<file path="config.mk">
export PLATFORM = asap7
export DESIGN_NAME = fc_topk_select_flat
export DESIGN_NICKNAME = d
export VERILOG_FILES = /design/src/rtl/fc_cls_pkg.sv /design/src/rtl/fc_topk_select_if.sv /design/src/rtl/fc_topk_slot.sv /design/src/rtl/fc_topk_select.sv /design/src/flat_wrapper.sv
export SDC_FILE = /design/constraint.sdc
export NUM_CORES = 1
export LEC_CHECK = 0
export ABC_AREA = 1
export BUFFER_PORTS_ARGS = -buffer_cell BUFx4_ASAP7_75t_R
export CORE_AREA = 2 2 17.5 17.7
export CORNER = TC
export CTS_CLUSTER_SIZE = 28
export DETAILED_ROUTE_END_ITERATION = 10
export DIE_AREA = 0 0 19.5 19.7
export HOLD_SLACK_MARGIN = 12.0
export PLACE_DENSITY_LB_ADDON = 0.05
export SLEW_MARGIN = 10
export SYNTH_ARGS = -nofsm -noshare
export SYNTH_HDL_FRONTEND = slang
export SYNTH_SLANG_ARGS = --single-unit
</file>
<file path="constraint.sdc">
# times in ps, capacitances in fF
create_clock -name clk -period 670 [get_ports clk]
set_input_delay 33.5 -clock clk [delete_from_list [all_inputs] [get_ports clk]]
set_output_delay 33.5 -clock clk [all_outputs]
set_load 2 [all_outputs]
</file>
<file path="src/rtl/fc_cls_pkg.sv">
// Shared types and defaults for the FC top-K selector.
//   DATA_W / IDX_W         : logit and class-index widths (fixed for the slice)
//   K_DEFAULT              : default number of ranked slots (1..8)
//   NUM_CLASSES_DEFAULT    : default logits per inference
//   fc_state_e             : IDLE / COLLECT / EMIT encoding
//   fc_slot_t              : one ranked-list record {valid, idx, logit}
package fc_cls_pkg;

    localparam int unsigned DATA_W              = 8;
    localparam int unsigned IDX_W               = 11;
    localparam int unsigned K_DEFAULT           = 5;
    localparam int unsigned NUM_CLASSES_DEFAULT = 1000;
    localparam int unsigned RANK_W              = 3;

    typedef enum logic [1:0] {
        ST_IDLE    = 2'd0,
        ST_COLLECT = 2'd1,
        ST_EMIT    = 2'd2
    } fc_state_e;

    typedef struct packed {
        logic              valid;
        logic [IDX_W-1:0]  idx;
        logic [DATA_W-1:0] logit;
    } fc_slot_t;

    // Signed less-than on raw logit bit patterns.
    function automatic logic logit_lt(input logic [DATA_W-1:0] a,
                                      input logic [DATA_W-1:0] b);
        return $signed(a) < $signed(b);
    endfunction

endpackage

</file>
<file path="src/rtl/fc_topk_select_if.sv">
// Logit stream in / ranked stream out for the FC top-K selector.
//   in_valid, in_class_idx, in_logit, in_done : serial logits from the FC stage
//   out_valid, out_ready                      : ranked-entry handshake
//   out_rank, out_class_idx, out_logit        : ranked-entry payload
// master = producer/consumer side (FC stage + host), slave = selector side.
interface fc_topk_select_if;
    import fc_cls_pkg::*;

    logic              in_valid;
    logic [IDX_W-1:0]  in_class_idx;
    logic [DATA_W-1:0] in_logit;
    logic              in_done;
    logic              out_valid;
    logic              out_ready;
    logic [RANK_W-1:0] out_rank;
    logic [IDX_W-1:0]  out_class_idx;
    logic [DATA_W-1:0] out_logit;

    modport master (
        output in_valid, in_class_idx, in_logit, in_done, out_ready,
        input  out_valid, out_rank, out_class_idx, out_logit
    );

    modport slave (
        input  in_valid, in_class_idx, in_logit, in_done, out_ready,
        output out_valid, out_rank, out_class_idx, out_logit
    );

endinterface

</file>
<file path="src/rtl/fc_topk_slot.sv">
// One entry of the sorted top-K list.
//   clk, rst     : clock, synchronous active-high reset
//   clear        : invalidate the slot (new inference)
//   we           : a sample is being inserted this cycle
//   insert_here  : this slot is the insertion position
//   shift_in     : insertion is above this slot, take the upper neighbour
//   sample       : incoming sample record
//   upper        : upper neighbour's contents
//   slot         : current contents
//   beaten_c     : slot is invalid or its logit is strictly below the sample
module fc_topk_slot
    import fc_cls_pkg::*;
(
    input  logic     clk,
    input  logic     rst,
    input  logic     clear,
    input  logic     we,
    input  logic     insert_here,
    input  logic     shift_in,
    input  fc_slot_t sample,
    input  fc_slot_t upper,
    output fc_slot_t slot,
    output logic     beaten_c
);

    fc_slot_t slot_q;

    // Slot storage: insert takes priority over shift.
    always_ff @(posedge clk) begin
        if (rst || clear) begin
            slot_q <= '0;
        end else if (we) begin
            if (insert_here) begin
                slot_q <= sample;
            end else if (shift_in) begin
                slot_q <= upper;
            end
        end
    end

    assign slot = slot_q;

    // Equal logits do not beat the slot, so earlier arrivals keep their rank.
    assign beaten_c = !slot_q.valid || logit_lt(slot_q.logit, sample.logit);

endmodule

</file>
<file path="src/rtl/fc_topk_select.sv">
// Running top-K selector behind the FC classifier stage.
//   clk, rst   : clock, synchronous active-high reset
//   start      : clear the list and begin collecting (honoured in IDLE only)
//   bus        : logit stream in, ranked stream out (fc_topk_select_if.slave)
//   busy       : state is COLLECT or EMIT
//   done       : one-cycle pulse after the last ranked entry is accepted
//   count_err  : sticky sample-count mismatch
// Optional build macro FC_TOPK_COUNT_CHECK_EN enables the sample counter
// behind count_err; without it count_err is tied low.
module fc_topk_select
    import fc_cls_pkg::*;
#(
    parameter int unsigned K           = K_DEFAULT,
    parameter int unsigned NUM_CLASSES = NUM_CLASSES_DEFAULT
) (
    input  logic                 clk,
    input  logic                 rst,
    input  logic                 start,
    fc_topk_select_if.slave      bus,
    output logic                 busy,
    output logic                 done,
    output logic                 count_err
);

    // Pointer is one bit wider than the rank so it can step past K-1.
    localparam int unsigned PTR_W = 4;

    if (K < 1 || K > 8 || NUM_CLASSES == 0) begin : g_bad_params
        $error("fc_topk_select: K must be 1..8 and NUM_CLASSES nonzero");
    end

    fc_state_e         state_q, state_d;
    fc_slot_t          slots  [K];
    fc_slot_t          uppers [K];
    fc_slot_t          sample;
    fc_slot_t          nxt_slot;
    logic [K-1:0]      beaten;
    logic [K-1:0]      insert_here;
    logic [K-1:0]      shift_in;
    logic              clear;
    logic              we;
    logic [PTR_W-1:0]  nxt;

    logic              out_valid_q, out_valid_d;
    logic [RANK_W-1:0] rank_q, rank_d;
    logic [IDX_W-1:0]  idx_q, idx_d;
    logic [DATA_W-1:0] logit_q, logit_d;
    logic              busy_q, busy_d;
    logic              done_q, done_d;

    assign sample = '{valid: 1'b1, idx: bus.in_class_idx, logit: bus.in_logit};

    // Slot chain; each slot shifts from its upper neighbour.
    for (genvar i = 0; i < K; i++) begin : g_slot
        if (i == 0) begin : g_head
            assign uppers[i] = '0;
        end else begin : g_tail
            assign uppers[i] = slots[i-1];
        end

        fc_topk_slot u_slot (
            .clk         (clk),
            .rst         (rst),
            .clear       (clear),
            .we          (we),
            .insert_here (insert_here[i]),
            .shift_in    (shift_in[i]),
            .sample      (sample),
            .upper       (uppers[i]),
            .slot        (slots[i]),
            .beaten_c    (beaten[i])
        );
    end

    // First beaten slot is the insertion point; everything below it shifts.
    always_comb begin : p_prio
        logic seen;
        seen        = 1'b0;
        insert_here = '0;
        shift_in    = '0;
        for (int i = 0; i < K; i++) begin
            insert_here[i] = beaten[i] & ~seen;
            shift_in[i]    = seen;
            seen           = seen | beaten[i];
        end
    end

    // Entry to present next: slot 0 on entry to EMIT, else the one after the current rank.
    always_comb begin
        nxt      = out_valid_q ? PTR_W'(rank_q) + PTR_W'(1) : '0;
        nxt_slot = '0;
        for (int i = 0; i < K; i++) begin
            if (PTR_W'(i) == nxt) begin
                nxt_slot = slots[i];
            end
        end
    end

    // Next-state and registered-output logic.
    always_comb begin
        state_d     = state_q;
        out_valid_d = out_valid_q;
        rank_d      = rank_q;
        idx_d       = idx_q;
        logit_d     = logit_q;
        done_d      = 1'b0;
        clear       = 1'b0;
        we          = 1'b0;

        case (state_q)
            ST_IDLE: begin
                out_valid_d = 1'b0;
                if (start) begin
                    state_d = ST_COLLECT;
                    clear   = 1'b1;
                end
            end
            ST_COLLECT: begin
                we = bus.in_valid;
                if (bus.in_done) begin
                    state_d = ST_EMIT;
                end
            end
            ST_EMIT: begin
                // Valid entries are packed at the top, so the first invalid one ends emission.
                if (!out_valid_q || bus.out_ready) begin
                    if (nxt_slot.valid) begin
                        out_valid_d = 1'b1;
                        rank_d      = RANK_W'(nxt);
                        idx_d       = nxt_slot.idx;
                        logit_d     = nxt_slot.logit;
                    end else begin
                        out_valid_d = 1'b0;
                        done_d      = 1'b1;
                        state_d     = ST_IDLE;
                    end
                end
            end
            default: begin
                state_d = ST_IDLE;
            end
        endcase

        busy_d = (state_d != ST_IDLE);
    end

    // State and output registers.
    always_ff @(posedge clk) begin
        if (rst) begin
            state_q     <= ST_IDLE;
            out_valid_q <= 1'b0;
            rank_q      <= '0;
            idx_q       <= '0;
            logit_q     <= '0;
            busy_q      <= 1'b0;
            done_q      <= 1'b0;
        end else begin
            state_q     <= state_d;
            out_valid_q <= out_valid_d;
            rank_q      <= rank_d;
            idx_q       <= idx_d;
            logit_q     <= logit_d;
            busy_q      <= busy_d;
            done_q      <= done_d;
        end
    end

    assign bus.out_valid     = out_valid_q;
    assign bus.out_rank      = rank_q;
    assign bus.out_class_idx = idx_q;
    assign bus.out_logit     = logit_q;
    assign busy              = busy_q;
    assign done              = done_q;

`ifdef FC_TOPK_COUNT_CHECK_EN
    localparam int unsigned CNT_W = IDX_W + 1;

    logic [CNT_W-1:0] cnt_q, cnt_d, cnt_total;
    logic             err_q, err_d;

    // Count includes a sample arriving in the same cycle as in_done.
    assign cnt_total = cnt_q + CNT_W'(bus.in_valid);

    always_comb begin
        cnt_d = cnt_q;
        err_d = err_q;
        if (state_q == ST_IDLE && start) begin
            cnt_d = '0;
            err_d = 1'b0;
        end else if (state_q == ST_COLLECT) begin
            cnt_d = cnt_total;
            if (bus.in_done && (cnt_total != CNT_W'(NUM_CLASSES))) begin
                err_d = 1'b1;
            end
        end
    end

    always_ff @(posedge clk) begin
        if (rst) begin
            cnt_q <= '0;
            err_q <= 1'b0;
        end else begin
            cnt_q <= cnt_d;
            err_q <= err_d;
        end
    end

    assign count_err = err_q;
`else
    assign count_err = 1'b0;
`endif

endmodule
</file>
<file path="src/flat_wrapper.sv">
// flat-port wrapper written by rule: the top's interface ports become plain ports
module fc_topk_select_flat import fc_cls_pkg::*;
#(
    parameter int unsigned K           = K_DEFAULT,
    parameter int unsigned NUM_CLASSES = NUM_CLASSES_DEFAULT
)
  (clk, rst, start, busy, done, count_err, bus_in_valid, bus_in_class_idx, bus_in_logit, bus_in_done, bus_out_ready, bus_out_valid, bus_out_rank, bus_out_class_idx, bus_out_logit);
  fc_topk_select_if bus_i ();
  input  logic clk;
  input  logic rst;
  input  logic start;
  output logic busy;
  output logic done;
  output logic count_err;
  input wire logic [$bits(bus_i.in_valid)-1:0] bus_in_valid;
  input wire logic [$bits(bus_i.in_class_idx)-1:0] bus_in_class_idx;
  input wire logic [$bits(bus_i.in_logit)-1:0] bus_in_logit;
  input wire logic [$bits(bus_i.in_done)-1:0] bus_in_done;
  input wire logic [$bits(bus_i.out_ready)-1:0] bus_out_ready;
  output wire logic [$bits(bus_i.out_valid)-1:0] bus_out_valid;
  output wire logic [$bits(bus_i.out_rank)-1:0] bus_out_rank;
  output wire logic [$bits(bus_i.out_class_idx)-1:0] bus_out_class_idx;
  output wire logic [$bits(bus_i.out_logit)-1:0] bus_out_logit;
  assign bus_i.in_valid = bus_in_valid;
  assign bus_i.in_class_idx = bus_in_class_idx;
  assign bus_i.in_logit = bus_in_logit;
  assign bus_i.in_done = bus_in_done;
  assign bus_i.out_ready = bus_out_ready;
  assign bus_out_valid = bus_i.out_valid;
  assign bus_out_rank = bus_i.out_rank;
  assign bus_out_class_idx = bus_i.out_class_idx;
  assign bus_out_logit = bus_i.out_logit;
  fc_topk_select #(.K(K), .NUM_CLASSES(NUM_CLASSES)) u_core (.clk(clk), .rst(rst), .start(start), .bus(bus_i), .busy(busy), .done(done), .count_err(count_err));
endmodule
</file>
==> results of run 1 <==
-- stage by stage --
stage               cell area (um2)  setup slack [ps]  hold WS [ps]  utilization, %  cells
floorplan                       117               324          42.8               -    973
global placement                120               170          59.8            50.6   1074
detailed placement              120               171          59.8            50.6   1074
CTS                             130               159          12.7            54.7   1151
global route                    130               135          13.0            54.7   1152
finish                          130               156          16.0            54.7   1152
-- flip-flops by register name, indices dropped and copies added, names as in the netlist --
signal	flops
u_core.g_slot.u_slot.slot	100
u_core.bus.out_valid	1
u_core.bus.out_class_idx	11
u_core.busy	1
u_core.done	1
u_core.bus.out_logit	8
u_core.state_q	2
u_core.bus.out_rank	3
-- kinds of logic after synthesis --
group	after synthesis
xor gates and xnor gates	14
adders and majority gates	3
other	1
and+or+nand+nor	278
AOI/OAI and AO/OA	343
buffers and inverters	207
DFF	127
-- repair_timing --
| action | CTS | global route |
|---|---|---|
| hold endpoints to repair | 97 | 1 |
| setup endpoints to repair | 0 | 0 |
| setup buffers | 0 | 0 |
| hold buffers | 45 | 1 |
-- critical path, stage by stage, from the launching register on --
cell and delay, ps:
DFFHQNx1 83, INVx1 25, NAND2x1 30, NOR2x1 66, AO22x1 50, AO221x1 31, AO21x1 35, NAND2x2 88
INVx1 39, NAND2x1 21, AOI21x1 11, BUFx2 21
-- power breakdown --
group          internal [uW]  switching [uW]  leakage [uW]
Combinational           33.4            46.9        0.0806
Clock                    163             109       0.00872
Sequential               236            6.75        0.0280
Total                    432             163         0.117
-- how the worst max path moves through the flow --
stage,start,to,depth (start not counted)
3_5_place_dp,u_core.g_slot[0].u_slot.slot[4],u_core.g_slot[3].u_slot.slot[0],11
4_1_cts,u_core.bus.out_valid,u_core.bus.out_rank[2],11
6_report,u_core.bus.out_valid,u_core.bus.out_rank[2],11
5_1_grt,u_core.bus.out_valid,u_core.bus.out_rank[2],11
2_1_floorplan,u_core.g_slot[0].u_slot.slot[6],u_core.g_slot[3].u_slot.slot[17],12
3_3_place_gp,u_core.g_slot[0].u_slot.slot[4],u_core.g_slot[3].u_slot.slot[0],11
-- synth_stat cells (2+ instances only) --
cell type    n  area share [%]
AND2x2      29             2.2
AND3x1       3            0.22
AO21x1      49             3.7
AO221x1     39             4.9
AO22x1       6            0.67
AOI211x1    15             2.2
AOI21x1     78             7.8
AOI22x1      9             1.1
BUFx2       47             2.9
BUFx3       13            0.97
BUFx4f       5            0.50
BUFx6f       6            0.75
DFFHQNx1   127              32
INVx1      131             4.9
INVx2        2            0.10
INVx3        2            0.12
MAJx2        3            0.34
NAND2x1    101             7.5
NOR2x1     137              10
NOR3x1       2            0.27
OA211x2     32             3.2
OA21x2      39             3.4
OAI21x1     76             7.6
XNOR2x2      4            0.55
XOR2x2      10             1.4
-- area by class of cell --
type                    instances  area share [%]
well taps                     114            2.56
repair buffers                105            7.14
multi-input cells             638            52.3
flip-flops and latches        127            28.5
inverters                     135            4.61
clock inverters                10            1.11
tie cells                       1          0.0336
clock buffers                  22            3.78
-- layout by cell type (no fill, tap or decap), drive strengths merged --
cell type	n
XNOR2	4
TIELO	1
INV	143
XOR2	10
OR3	1
AOI22	9
OR4	1
MAJ	3
NOR3	3
AO21	49
AO22	6
AOI211	15
BUF	127
DFFHQN	127
NAND2	102
AO221	39
OA211	32
AND2	29
NOR2	137
OAI21	76
CKINVDC	2
OA21	39
NAND3	1
OR2	1
AND3	3
AOI21	78
-- layer usage --
| metal | global-route usage (%) | share of wire, % | up-vias |
|---|---|---|---|
| M6 | 0 | 0 | 0 |
| M4 | 2.07 | 9.1 | 52 |
| M5 | 1.96 | 2.1 | 0 |
| M1 | - | - | 3319 |
| M7 | 0 | 0 | - |
| M2 | 21.9 | 45 | 4715 |
| M3 | 15.7 | 44 | 455 |
==> flow_summary.yaml, run 1 <==
run_status:
  status: "finished, final reports clean"
route:
  vias: 8541
  dr_wl_m3_mm: 1.20
  dr.pass1.iters: 4
  post_drt_wl_per_cell_um: 2.37
  drc_errors: 0
  vias_per_cell: 7.41
  ant_nets: 0
  wirelength_mm: 2.73
  drt_first_iter_violations: 192
  route.m4.wl_um: 247
  m2_length_mm: 1.22
final_layout:
  synthToLayoutAreaGrowth_pct: 11.0
  fin_nets: 1050
  fill_cells: 1282
  multi_input_area_um2: 68.0
  antenna_cells: 0
  layout-drive-gt1-share_pct: 25.2
  seqCellArea_um2: 37.0
global_route:
  grt_pass1_vias: 7802
  grt_usage_pct: 8.54
  grt_overflow: 0
  grt_first_pass_wirelength_mm: 4.25
  grt_start_max_net_pins: 66
run:
  drv_cap: 0
setup_path:
  reg2reg_setup_slack_ps: 156
  rr_worst_depth: 11
  rr_endpoint: "u_core.bus.out_rank[2]"
  endpoint_kind: "register"
  reg2reg_from: "u_core.bus.out_valid"
  cp_max_fo: 44
  path_class: "reg2reg"
  crit_arrival_ps: 593
  cp.required_ps: 749
  critPathLaunchType: "register"
timing:
  rsz0062_at_grt: "no"
  finalCritPeriodShare_pct: 76.8
  finalHoldViolCount: 0
  fmax_mhz: 1940
  setup_violations: 0
  worstMarginPinSlew_ps: 265
  finalSetupTns_ps: 0
  slew_headroom_pct: 17.2
  worst_clock_skew_ps: 5.70
  final-max-slew-violation-count: 0
  period_needed_ps: 514
clock_tree:
  ctsLongestPathBuffers: 2
  cts.reportedPaths.clkPinSlew_ps: 16
  cts_sinks: 127
  insertion_delay_ps: 85
  cts_resized: 0
  cts_tree: "built"
  cts_max_level: 4
  cts_root_buf: "BUFx4"
  cts_buffers: 17
worst_hold_path:
  hp-class: "in2reg"
  min_to: "u_core.g_slot[4].u_slot.slot[2]"
  hold_depth: 4
  hp-start: "bus_in_logit[2]"
floorplan:
  io-pin-count: 51
  die_area_um2: 384
  die_h_um: 19.7
  initial_utilization_pct: 49.3
  core_um2: 238
  chipWidth_um: 19.5
  row_count: 57
pwr:
  p_per_area_nw_per_um2: 4580
  fin_total_pwr_uw: 595
  ir_drop_uv: 1660
  power_leakage_uw: 0.117
yosys:
  synth-simple-area-share_pct: 21.3
  yosys.area_share.adder_pct: 0.336
  postSynthCellCount: 973
  synth_compound_area_share_pct: 34.5
  synth.ff_latch_count: 127
  synth-main-ff-cell: "DFFHQNx1"
  synth_xor_xnor_area_share_pct: 1.92
  ys_seq_area_share_pct: 31.6
  syn-cell-area_um2: 117
  syn_area_per_cell_um2: 0.120
  synthArstFlopShare_pct: 0
  syn_nets: 998
  ys_types: 33
  synth_comb_area_leader: "compound AO/OA/AOI/OAI gates"
  yosys_warnings: 1
placed_design:
  post-dp-hpwl_mm: 1.86
  numPortBuffers: 49
  gp_congestion: 0.567
Note: power is estimated with default switching activity, not from simulation.
==> run 2: changes to the inputs <==
ABC_AREA = 0   (was 1)
CORE_AREA = 2 2 17.1 17.3   (was 2 2 17.5 17.7)
DIE_AREA = 0 0 19.1 19.3   (was 0 0 19.5 19.7)
clock period = 470 ps   (was 670 ps; I/O delays follow)
==> flow_summary.yaml, run 2 <==
timing:
  worst_clock_skew_ps: 5.67
  finalCritPeriodShare_pct: 96.5
  period_needed_ps: 454
  finalSetupTns_ps: 0
  setup_violations: 0
  worstMarginPinSlew_ps: 185
  fmax_mhz: 2200
  finalHoldViolCount: 0
  slew_headroom_pct: 42.0
  rsz0062_at_grt: "no"
  final-max-slew-violation-count: 0
route:
  post_drt_wl_per_cell_um: 2.75
  wirelength_mm: 2.81
  ant_nets: 0
  dr.pass1.iters: 4
  drc_errors: 0
  drt_first_iter_violations: 188
  vias_per_cell: 8.25
  vias: 8419
clock_tree:
  cts_sinks: 127
  cts_root_buf: "BUFx4"
  insertion_delay_ps: 84
  ctsLongestPathBuffers: 2
  cts.reportedPaths.clkPinSlew_ps: 15
  cts_buffers: 17
  cts_resized: 0
  cts_tree: "built"
  cts_max_level: 4
final_layout:
  layout_commonest_cell: "DFFHQNx1"
  mostFrequentLayoutCells: "127 x DFFHQNx1, 106 x NAND2x1, 92 x INVx1, 68 x OA211x2, 50 x BUFx4"
  layout-drive-gt1-share_pct: 43.1
  synthToLayoutAreaGrowth_pct: 11.1
  antenna_cells: 0
  fin_nets: 921
  final_area_um2: 124
  largest_reg_flops: 100
  fill_cells: 1159
worst_hold_path:
  min_to: "u_core.g_slot[0].u_slot.slot[19]"
  hp-class: "in2reg"
  hold_depth: 4
  hp-start: "bus_in_valid"
setup_path:
  reg2reg_setup_slack_ps: 16
  cp.required_ps: 545
  cp_max_fo: 23
  path_class: "reg2reg"
  rr_endpoint: "u_core.g_slot[3].u_slot.slot[13]"
  critPathLaunchType: "register"
  reg2reg_from: "u_core.g_slot[0].u_slot.slot[6]"
  rr_worst_depth: 8
  endpoint_kind: "register"
  crit_arrival_ps: 529
yosys:
  yosys_warnings: 1
  syn_nets: 871
  netlist.top_cell.by_area: "DFFHQNx1"
  synth.ff_latch_count: 127
  ys_seq_area_share_pct: 33.0
  ys_types: 43
  yosys-top-cells-count: "127 x DFFHQNx1, 106 x NAND2x1, 92 x INVx1"
  synth_top_area_share_pct: 33.0
  postSynthCellCount: 846
  synth_most_common_cell: "DFFHQNx1"
  synthArstFlopShare_pct: 0
  syn_area_per_cell_um2: 0.132
  synthTopCellsByArea: "DFFHQNx1 33%, NAND2x1 8.3%, OA211x2 7.1%, BUFx2 4.4%, OA21x2 4.0%"
  synth-main-ff-cell: "DFFHQNx1"
  syn-cell-area_um2: 112
floorplan:
  row_count: 56
  io-pin-count: 51
  chipWidth_um: 19.1
  core_um2: 227
  die_area_um2: 369
  initial_utilization_pct: 49.4
  die_h_um: 19.3
pwr:
  p_clk_share_pct: 46.4
  power_leakage_uw: 0.119
  ir_drop_uv: 2520
  power.switching_uw: 199
  p_per_area_nw_per_um2: 6360
  combPwrFrac_pct: 10.6
  share_seq_of_total_power_pct: 43.0
  sw_frac_of_total_pct: 25.1
  power.internal_uw: 593
placed_design:
  post-dp-hpwl_mm: 1.79
  numPortBuffers: 49
  postPlaceCellArea_um2: 115
  gp_congestion: 0.578
run_status:
  status: "finished, final reports clean"
global_route:
  grt_pass1_vias: 7443
  grt_start_max_net_pins: 83
  grt_overflow: 0
  grt_first_pass_wirelength_mm: 4.22
  grt_usage_pct: 9.02
run:
  drv_cap: 0
[run 2: cell count changes in the layout (fill, tap and decap cells not counted), moves of 19 or more]
cell,delta
INVx1,-39
AO221x1,-37
OR2x2,+26
OA31x2,+20
AND3x1,+41
NOR2x1,-135
NOR3x1,+19
OA222x2,+20
AOI21x1,-54
OA22x2,+26
AO21x1,-44
OA211x2,+36
AND4x1,+21
OAI21x1,-72
[run 2: power by group through the flow]
stage	combinational (uW)	sequential, uW	clock, uW
6_report	84.1	341	368
5_1_grt	87.7	340	380
3_5_place_dp	76.5	351	0
3_3_place_gp	76.0	350	0
4_1_cts	83.6	341	369
2_1_floorplan	65.5	348	0
[run 2: critical path, cell delays in order, from the launching register on]
cell      delay (ps)
DFFHQNx1          78
XNOR2x2           48
NOR3x1            13
AO31x2            26
AND2x2            53
AND4x1            47
BUFx3             54
NOR3x2            64
AO32x2            50
[run 2: how the worst max path moves through the flow]
stage	startpoint	endpoint	slack, ps
2_1_floorplan	u_core.g_slot[2].u_slot.slot[3]	u_core.g_slot[3].u_slot.slot[10]	106
3_3_place_gp	u_core.g_slot[0].u_slot.slot[6]	u_core.g_slot[3].u_slot.slot[17]	35
3_5_place_dp	u_core.g_slot[0].u_slot.slot[6]	u_core.g_slot[3].u_slot.slot[14]	28
4_1_cts	u_core.g_slot[0].u_slot.slot[6]	u_core.g_slot[3].u_slot.slot[14]	21
5_1_grt	u_core.g_slot[0].u_slot.slot[6]	u_core.g_slot[3].u_slot.slot[13]	6
6_report	u_core.g_slot[0].u_slot.slot[6]	u_core.g_slot[3].u_slot.slot[13]	16
[run 2: logic make-up (layout without fill, tap and decap cells)]
group / Yosys count / in the layout / synth area share [%]
AO/OA/AOI/OAI: 279 / 279 / 34.2
XOR/XNOR: 5 / 5 / 0.716
adder cells (fa/ha/maj): 1 / 1 / 0.117
buffers and inverters: 180 / 243 / 10.2
flip-flops: 127 / 127 / 33.0
other: 1 / 1 / 0.0390
AND/OR/NAND/NOR: 253 / 253 / 21.7
[run 2: metrics by stage]
step | instances | setup slack [ps] | util (%) | total power, uW | hold slack [ps]
5_1_grt | 1021 | 5.51 | 54.8 | 808 | 13.3
2_1_floorplan | 846 | 106 | - | 414 | 42.9
6_report | 1021 | 16.3 | 54.8 | 792 | 17.3
3_3_place_gp | 942 | 35.2 | 50.8 | 426 | 57.6
3_5_place_dp | 942 | 27.8 | 50.8 | 427 | 58.5
4_1_cts | 1021 | 20.9 | 54.8 | 793 | 13.0
[run 2: timing repair]
action                    4_1_cts  5_1_grt
setup buffers                   0        0
hold endpoints to repair       98        0
hold buffers                   47        0
[run 2: layout make-up]
| type | instances | area [um2] | area share (%) |
|---|---|---|---|
| multi-input combinational | 538 | 63.6 | 51.1 |
| tap | 112 | 3.27 | 2.62 |
| clock buffer | 24 | 4.87 | 3.91 |
| clock inverter | 8 | 0.962 | 0.773 |
| tie | 1 | 0.0437 | 0.0351 |
| inverter | 92 | 4.02 | 3.23 |
| timing repair buffer | 119 | 10.7 | 8.62 |
| sequential | 127 | 37.0 | 29.7 |
[run 2: metal layers]
| layer | part of all wire (%) | vias to the layer above | GRT usage [%] | routed length, um |
|---|---|---|---|---|
| M4 | 9.4 | 44 | 2.47 | 264 |
| M3 | 47 | 496 | 17.3 | 1310 |
| M6 | 0 | 0 | 0 | 0 |
| M2 | 42 | 4729 | 22.2 | 1190 |
| M7 | 0 | - | 0 | 0 |
| M5 | 1.6 | 0 | 1.78 | 46 |
| M1 | - | 3150 | - | - |
